<file path="src/rtl/l1_mem_responder_pkg.sv">
// Shared types for the L1 memory responder: FSM states, AMO opcodes, burst helpers.
package l1_mem_responder_pkg;

    typedef enum logic [2:0] {
        StIdle,
        StRead,
        StWrite,
        StSc,
        StInv
    } state_e;

    localparam int unsigned SizeW = 5;

    localparam logic [SizeW-1:0] AmoLr = 5'b00010;
    localparam logic [SizeW-1:0] AmoSc = 5'b00011;

    // Word-offset mask of the smallest power-of-two window that holds idx+1 words.
    function automatic logic [SizeW-1:0] burst_mask(input logic [SizeW-1:0] idx);
        logic [SizeW-1:0] m;
        m = idx;
        m = m | (m >> 1);
        m = m | (m >> 2);
        m = m | (m >> 4);
        return m;
    endfunction

endpackage

</file>
<file path="src/rtl/l1_burst_counter.sv">
// Burst address generator: walks base..base+last_idx, one word per cycle after start.
module l1_burst_counter
    import l1_mem_responder_pkg::*;
#(
    parameter int unsigned AddrW = 14
) (
    input  logic             clk,
    input  logic             rst,
    input  logic             start,
    input  logic [AddrW-1:0] base,
    input  logic [SizeW-1:0] last_idx,
    output logic             active,
    output logic             last,
    output logic [AddrW-1:0] addr
);

    logic             active_q;
    logic [SizeW-1:0] cnt_q;
    logic [SizeW-1:0] last_idx_q;
    logic [AddrW-1:0] addr_q;

    always_ff @(posedge clk) begin
        if (rst) begin
            active_q   <= 1'b0;
            cnt_q      <= '0;
            last_idx_q <= '0;
            addr_q     <= '0;
        end else if (start) begin
            active_q   <= 1'b1;
            cnt_q      <= '0;
            last_idx_q <= last_idx;
            addr_q     <= base;
        end else if (active_q) begin
            if (cnt_q == last_idx_q) begin
                active_q <= 1'b0;
            end else begin
                cnt_q  <= cnt_q + SizeW'(1);
                addr_q <= addr_q + AddrW'(1);
            end
        end
    end

    assign active = active_q;
    assign last   = active_q && (cnt_q == last_idx_q);
    assign addr   = addr_q;

endmodule

</file>
<file path="src/rtl/l1_mem_responder.sv">
// L1 arbiter request responder: burst reads, writes, LR/SC reservation and snoop invalidates
// against a single-port RAM with one-cycle read latency.
module l1_mem_responder
    import l1_mem_responder_pkg::*;
#(
    parameter int unsigned LINE_W     = 4,
    parameter int unsigned MEM_ADDR_W = 14
) (
    input  logic                  clk,
    input  logic                  rst,
    // Cache request
    input  logic                  req_request,
    input  logic [31:0]           req_addr,
    input  logic [31:0]           req_data,
    input  logic                  req_rnw,
    input  logic [3:0]            req_be,
    input  logic [4:0]            req_size,
    input  logic                  req_is_amo,
    input  logic [4:0]            req_amo,
    output logic                  req_ack,
    // Responses
    output logic [31:0]           rsp_data,
    output logic                  rsp_data_valid,
    output logic [29:0]           rsp_inv_addr,
    output logic                  rsp_inv_valid,
    input  logic                  rsp_inv_ack,
    output logic                  sc_complete,
    output logic                  sc_success,
    // Foreign-master write notification
    input  logic                  ext_wr_valid,
    input  logic [31:0]           ext_wr_addr,
    output logic                  ext_wr_ready,
    // Backing RAM
    output logic                  mem_en,
    output logic                  mem_we,
    output logic [3:0]            mem_be,
    output logic [MEM_ADDR_W-1:0] mem_addr,
    output logic [31:0]           mem_wdata,
    input  logic [31:0]           mem_rdata
);

    localparam logic [SizeW-1:0] MaxIdx = SizeW'(LINE_W - 1);

    state_e state_q, state_d;

    logic [29:0] addr_q;
    logic [31:0] data_q;
    logic [3:0]  be_q;
    logic [29:0] inv_addr_q;
    logic        resv_valid_q, resv_valid_d;
    logic [29:0] resv_addr_q, resv_addr_d;
    logic        rd_pending_q;

    logic [SizeW-1:0]      size_idx;
    logic [29:0]           word_base;
    logic                  is_lr;
    logic                  is_sc;
    logic                  sc_match;
    logic                  burst_start;
    logic                  burst_active;
    logic                  burst_last;
    logic [MEM_ADDR_W-1:0] burst_addr;
    logic                  unused_bits;

    assign size_idx  = (req_size > MaxIdx) ? MaxIdx : req_size;
    assign word_base = req_addr[31:2] & ~{25'b0, burst_mask(size_idx)};
    assign is_lr     = req_is_amo && (req_amo == AmoLr);
    assign is_sc     = req_is_amo && (req_amo == AmoSc) && !req_rnw;
    assign sc_match  = resv_valid_q && (resv_addr_q == addr_q);

    assign unused_bits = ^{req_addr[1:0], ext_wr_addr[1:0], word_base, burst_last};

    l1_burst_counter #(
        .AddrW (MEM_ADDR_W)
    ) u_burst_counter (
        .clk      (clk),
        .rst      (rst),
        .start    (burst_start),
        .base     (word_base[MEM_ADDR_W-1:0]),
        .last_idx (size_idx),
        .active   (burst_active),
        .last     (burst_last),
        .addr     (burst_addr)
    );

    always_comb begin
        state_d       = state_q;
        req_ack       = 1'b0;
        burst_start   = 1'b0;
        rsp_inv_valid = 1'b0;
        rsp_inv_addr  = '0;
        ext_wr_ready  = 1'b0;
        sc_complete   = 1'b0;
        sc_success    = 1'b0;
        mem_en        = 1'b0;
        mem_we        = 1'b0;
        mem_be        = '0;
        mem_addr      = '0;
        mem_wdata     = '0;
        resv_valid_d  = resv_valid_q;
        resv_addr_d   = resv_addr_q;

        unique case (state_q)
            StIdle: begin
                // A pending snoop always wins over the cache request.
                if (ext_wr_valid) begin
                    state_d = StInv;
                end else if (req_request) begin
                    req_ack = 1'b1;
                    if (is_sc) begin
                        state_d = StSc;
                    end else if (req_is_amo || req_rnw) begin
                        state_d     = StRead;
                        burst_start = 1'b1;
                        if (is_lr) begin
                            resv_valid_d = 1'b1;
                            resv_addr_d  = req_addr[31:2];
                        end
                    end else begin
                        state_d = StWrite;
                    end
                end
            end
            StRead: begin
                mem_en   = burst_active;
                mem_addr = burst_addr;
                // Stay one cycle past the last issue so the final word returns here.
                if (!burst_active) begin
                    state_d = StIdle;
                end
            end
            StWrite: begin
                mem_en    = 1'b1;
                mem_we    = 1'b1;
                mem_be    = be_q;
                mem_addr  = addr_q[MEM_ADDR_W-1:0];
                mem_wdata = data_q;
                if (resv_addr_q == addr_q) begin
                    resv_valid_d = 1'b0;
                end
                state_d = StIdle;
            end
            StSc: begin
                sc_complete  = 1'b1;
                sc_success   = sc_match;
                resv_valid_d = 1'b0;
                if (sc_match) begin
                    mem_en    = 1'b1;
                    mem_we    = 1'b1;
                    mem_be    = be_q;
                    mem_addr  = addr_q[MEM_ADDR_W-1:0];
                    mem_wdata = data_q;
                end
                state_d = StIdle;
            end
            StInv: begin
                rsp_inv_valid = 1'b1;
                rsp_inv_addr  = inv_addr_q;
                if (rsp_inv_ack) begin
                    ext_wr_ready = 1'b1;
                    if (resv_addr_q == inv_addr_q) begin
                        resv_valid_d = 1'b0;
                    end
                    state_d = StIdle;
                end
            end
            default: state_d = StIdle;
        endcase
    end

    always_ff @(posedge clk) begin
        if (rst) begin
            state_q      <= StIdle;
            addr_q       <= '0;
            data_q       <= '0;
            be_q         <= '0;
            inv_addr_q   <= '0;
            resv_valid_q <= 1'b0;
            resv_addr_q  <= '0;
            rd_pending_q <= 1'b0;
        end else begin
            state_q      <= state_d;
            resv_valid_q <= resv_valid_d;
            resv_addr_q  <= resv_addr_d;
            rd_pending_q <= (state_q == StRead) && burst_active;
            if (req_ack) begin
                addr_q <= req_addr[31:2];
                data_q <= req_data;
                be_q   <= req_be;
            end
            if ((state_q == StIdle) && ext_wr_valid) begin
                inv_addr_q <= ext_wr_addr[31:2];
            end
        end
    end

    assign rsp_data_valid = rd_pending_q;
    assign rsp_data       = rd_pending_q ? mem_rdata : '0;

endmodule

</file>
<file path="config.mk">
export PLATFORM = ihp-sg13g2
export DESIGN_NAME = l1_mem_responder
export DESIGN_NICKNAME = d
export VERILOG_FILES = /design/src/rtl/l1_mem_responder_pkg.sv /design/src/rtl/l1_burst_counter.sv /design/src/rtl/l1_mem_responder.sv
export SDC_FILE = /design/constraint.sdc
export NUM_CORES = 1
export LEC_CHECK = 0
export BUFFER_PORTS_ARGS = -buffer_cell sg13g2_buf_2
export CAP_MARGIN = 20
export CORE_ASPECT_RATIO = 1.4
export CORE_MARGIN = 20
export CORE_UTILIZATION = 30
export DETAILED_ROUTE_END_ITERATION = 8
export PLACE_DENSITY_LB_ADDON = 0.25
export SYNTH_ARGS = -nofsm -noshare
export SYNTH_HDL_FRONTEND = slang
export SYNTH_SLANG_ARGS = --single-unit
</file>
<file path="constraint.sdc">
create_clock -name clk -period 1.5 [get_ports clk]
set_input_delay 0.3 -clock clk [delete_from_list [all_inputs] [get_ports clk]]
set_output_delay 0.3 -clock clk [all_outputs]
set_load 0.02 [all_outputs]
</file>
* Yosys cells after proc, flatten, opt, wreduce, memory -nomap -nowiden
Index checks and enable logic that the tools add are counted.
** Word-level totals
- Register bits :: 156
- Input port bits :: 149
- Output and inout port bits :: 120
- Logic and storage cells :: 107
** Cells by class
- Add/sub/neg operators :: 2
- Order comparisons :: 1
- Equality and inequality tests :: 20
- Mux-type cells :: 47
- Bitwise operators :: 8
- Reductions and logical operators :: 17
** Operators with widths (number)
- 2-to-1 mux 32 bit :: 2
- one-hot mux 32 bit (2 select lines) :: 1
- equality test 30 bit :: 2
- 2-to-1 mux 14 bit :: 4
- one-hot mux 14 bit (3 select lines) :: 1
- 2-to-1 mux 30 bit :: 1
- 2-to-1 mux 1 bit :: 25
- != test 2 bit, second input constant :: 10
- adder 14 x 1 -> 14 bit, second input constant :: 1
- AND 14 bit :: 1
- NOT 5 -> 14 bit :: 1
- 2-to-1 mux 3 bit :: 4
- equality test 5 x 2 -> 1 bit, second input constant :: 2
- one-hot mux 3 bit (3 select lines) :: 1
- AND reduction 9 bit :: 1
- one-hot mux 4 bit (2 select lines) :: 1
- equality test 3 x 2 -> 1 bit, second input constant :: 2
- logical AND 1 bit :: 6
- AND reduction 6 bit :: 1
- adder 5 x 1 -> 5 bit, second input constant :: 1
- equality test 5 bit :: 1
- greater-than comparator 5 x 2 -> 1 bit, second input constant :: 1
- 2-to-1 mux 5 bit :: 1
- bitwise OR 5 x 1 -> 5 bit :: 1
- 19 further kinds :: 23

* Logic depth before layout (Yosys ltp)
- Depth in word-level cells :: 9
- Mapped depth :: 10
- Gate-level depth less buffers :: 6

* Hierarchy
Synthesis repeated with hierarchy kept, for this count alone.
** Unflattened totals
- Cells, all modules :: 1089
- Area total of the unflattened synthesis :: 16107.7 um2
** Modules (own cells, without submodules)
- l1_mem_responder :: times used 1, cells each 902, area each 13210.1 um2, seq. area each 6417.5 um2
- l1_burst_counter :: times used 1, cells each 187, area each 2897.6 um2, seq. area each 1224.7 um2

* Worst setup path after synthesis
No wires, ideal clock.
- Path type :: register to output
- Start point :: reg resv_addr_q[9]
- End point :: out mem_addr[10]
- Arrival :: 1257 ps
- Data required time :: 1200 ps
- Setup slack :: -57 ps
- Stages on the path, launching flop included :: 10
- Buffers on the path :: 3
- Path through :: dfrbpq_1 -> xnor2_1 -> nand4_1 -> nor4_2 -> and4_1 -> buf_8 -> nor2b_2 -> buf_8 -> buf_16 -> o21ai_1
** Between the ends
- Cells in the longest elaborated chain, start to end :: 4
** Ends and longest elaborated chain
- from (decl) :: line l1_mem_responder.sv:51 : logic [29:0] resv_addr_q, resv_addr_d;
- from (signal assigned) :: line l1_mem_responder.sv:184 : resv_addr_q <= resv_addr_d;
- equality test 30 bit :: line l1_mem_responder.sv:69 : assign sc_match = resv_valid_q && (resv_addr_q == addr_q);
- logical AND 1 bit :: line l1_mem_responder.sv:69
- 2-to-1 mux 14 bit :: line l1_mem_responder.sv:147 : if (sc_match) begin
- one-hot mux 14 bit (3 select lines) :: line l1_mem_responder.sv:103 : unique case (state_q)
- to (decl) :: line l1_mem_responder.sv:37 : output logic [MEM_ADDR_W-1:0] mem_addr,
No other way between the ends.

* Final worst setup path
- Start point :: reg resv_addr_q[20]
- End point :: out mem_addr[10]
Same word-level chain as after synthesis.

==> metrics.txt <==
VDD IR-drop max about 5.3 mV; Yosys reg bits around 150; violated checks fanout limit, setup timing; first-pass GRT wire length about 60000 um; Placed Cells incl. Taps 1494; Reg-to-Reg Start state_q[2]$_SDFFE_PP0P_; gr ovfl total 0; register area share after synthesis around half; Final nets ~1700; Tmin final 2.058 ns; Clock power frac slightly above 40%; Crit Path Category flip-flop to output port; Filler Cells Inserted between 3000 and 4000; max-fanout violation count 1; switching power 1.969 mW; total global routing track utilization 7.785%; num ports 269; pwr dens approximately 520 mW/mm2; required time worst endpoint roughly 1.2 ns; clk sinks between 150 and 200; Area after DPL approximately 0.019 mm2; Post-Syn Instances 978; Initial Utilization between 30% and 40%; Startpoint Class flip-flop; ratio of final minimum period to clock period 137.2%; slowest CP cell and4_1; Final Setup Violations 64; wire length per cell 26.52 um; arrival time at the worst endpoint about 1.8 ns; Synth Warn # 1; area delta synth->final 44.78%; Tightest Pin Transition around 0.43 ns; Yosys top cell by area dfrbpq_1; FF-to-FF path depth 11; Worst R2R End resv_addr_q[18]$_SDFFE_PP0P_; post-detail-place hpwl approximately 34000 um; Final Hold Vio Count 0; Crit path buffers/inverters 2; Clock Tree Buf Depth 3; drc violations 0; H-tree levels 5; Seq pwr share 51.4%; n_diodes 0; Synth cell types 30; mapped cell area 0.01499 mm2; row cnt 69; Worst Hold Margin between 0.09 and 0.1 ns; Tapcell Cnt 0; initial antenna violation count 0; Reg clk slew, reported paths 0.03 ns; reg2reg setup slack 0.13 ns; Avg Cell Area, Syn about 15 um2; Routed Wire Length 41370 um; chip width ~230 um; # hold bufs at CTS 0; Routed Antenna Nets 0; Post-Layout Cell Count about 1600; fin. max-slew vios 0; Clk Latency, worst-skew pair 0.38 ns; drt pass-1 iters 4; status finished, violations left; logic gate share of total power between 7 and 8%; Min-Delay Endpoint data_q[6]$_SDFFE_PP0P_; CTS Root Cell buf_8; vias in the first global route ~8200; hold depth 3; fmax around 500 MHz; total die area approximately 0.07 mm2; Synth top area share between 50 and 60%; Worst path depth 8; core area around 0.049 mm2; crit-path max cell delay 0.23 ns; Synth top cells by count 278 x nand2_1, 153 x dfrbpq_1, 147 x a21oi_1; Crit path max-delay family simple AND/OR/NAND/NOR gates; DRT iter0 DRCs about 350; Worst Skew 0.009080 ns; Setup TNS -27.80 ns; Lkg Pwr between 1500 and 2000 nW; final worst slack -0.5580 ns; HP Class input port to flip-flop; die height slightly above 300 um; Num CTS Buffers just under 50; Synth area leaders dfrbpq_1 50%, nand2_1 13%, a21oi_1 8.9%; main flop type after synthesis dfrbpq_1; fraction of layout instances using a drive strength above 1 25.90%; buffers added on ports 264; Maximum Capacitance Violations 0; Critical Path End Type output port; RSZ-0062 raised after global routing true; CTS tree done; switching share of power 17.39%; most numerous cell in the Yosys netlist nand2_1; worst hold path startpoint req_data[6]; pin count of the biggest net entering global routing 17; critical path cell sequence xnor2_1 -> nand4_1 -> nor4_2 -> and4_1 -> nor2b_2 -> buf_1 -> o21ai_1 -> buf_2; worst relative slew slack around 83%; routed vias/inst 5.050; CP Max Fanout 4; Final Cell Area approximately 0.022 mm2; total number of vias a little under 8000; P_int ~9.3 mW; gpl congestion 0.5413
[power by group through the flow]
stage	Combinational [mW]	Clock, mW	Sequential [mW]
floorplan	0.423	0	5.83
global placement	0.759	0	5.87
detailed placement	0.769	0	5.87
CTS	0.806	4.71	5.82
global route	0.955	4.91	5.83
finish	0.860	4.64	5.82
[through the flow]
| stage | util (%) | total power, mW | setup WS [ns] |
|---|---|---|---|
| after floorplan | - | 6.257 | -0.03760 |
| after global placement | 39.34 | 6.626 | -0.1732 |
| after detailed placement | 39.36 | 6.637 | -0.1841 |
| after CTS | 43.02 | 11.34 | -0.5864 |
| after global routing | 44.10 | 11.70 | -0.6984 |
| final | 44.10 | 11.32 | -0.5580 |
[worst max-delay path by stage]
| stage | startpoint | to |
|---|---|---|
| CTS | resv_addr_q[27]$_SDFFE_PP0P_ | mem_addr[7] |
| finish | resv_addr_q[20]$_SDFFE_PP0P_ | mem_addr[10] |
| floorplan | resv_addr_q[1]$_SDFFE_PP0P_ | mem_addr[10] |
| global route | resv_addr_q[20]$_SDFFE_PP0P_ | mem_addr[10] |
| global placement | resv_addr_q[27]$_SDFFE_PP0P_ | mem_wdata[19] |
| detailed placement | resv_addr_q[22]$_SDFFE_PP0P_ | mem_wdata[20] |
[placed cells by master, fill, tap and decap left out, drive strengths merged]
master    n
buf     500
nand2   278
tiehi   153
dfrbpq  153
a21oi   147
and2     69
xnor2    60
nor2b    39
o21ai    33
inv      29
nand4    21
xor2     18
nor2     14
a22oi    10
nor3     10
nor4     10
nand3     5
and4      4
or2       2
and3      2
nand2b    2
a21o      1
[sequential cells by signal, indices dropped and copies added (netlist names)]
register                    count
addr_q                         30
be_q                            4
data_q                         32
inv_addr_q                     30
resv_addr_q                    30
resv_valid_q                    1
rsp_data_valid                  1
state_q                         3
u_burst_counter.active          1
u_burst_counter.addr           14
u_burst_counter.cnt_q           5
u_burst_counter.last_idx_q      2
[worst reg2reg max path, stage by stage, from the launching register on]
cell and delay, ns:
dfrbpq_2 0.21, buf_8 0.09, nor2_2 0.05, nand3_1 0.11
buf_4 0.12, inv_8 0.03, buf_2 0.09, and4_1 0.18
buf_8 0.10, buf_4 0.12, nand2_1 0.07, a21oi_1 0.07
[cell families after synthesis]
| logic type | Yosys count | synth area share (%) |
|---|---|---|
| xor+xnor | 78 | 7.555 |
| buf+inv | 99 | 5.775 |
| flops | 153 | 50.01 |
| other cells | 1 | 0.04843 |
| compound gates | 191 | 11.70 |
| simple gates | 456 | 24.90 |
[what timing repair did]
action / 4_1_cts / 5_1_grt
pin swaps: 6 / 14
gates resized for setup: 25 / 58
endpoints found under the setup margin: 86 / 118
setup buffers: 4 / 3
[layer usage]
metal | wire length (um) | GRT usage (%)
Metal5 | 0 | 0
Metal4 | 1114 | 0.07420
Metal3 | 18010 | 11.94
Metal2 | 22250 | 19.89
[area by class of cell]
| class | instances | area, um2 | area share (%) |
|---|---|---|---|
| multi-input combinational | 725 | 6672 | 30.75 |
| sequential | 153 | 7523 | 34.67 |
| tie | 153 | 1110 | 5.117 |
| clock inverter | 7 | 38.10 | 0.1756 |
| timing repair buffer | 448 | 4692 | 21.62 |
| inverter | 22 | 137.9 | 0.6355 |
| clock buffer | 52 | 1526 | 7.032 |
(Power assumes the default switching activity.)
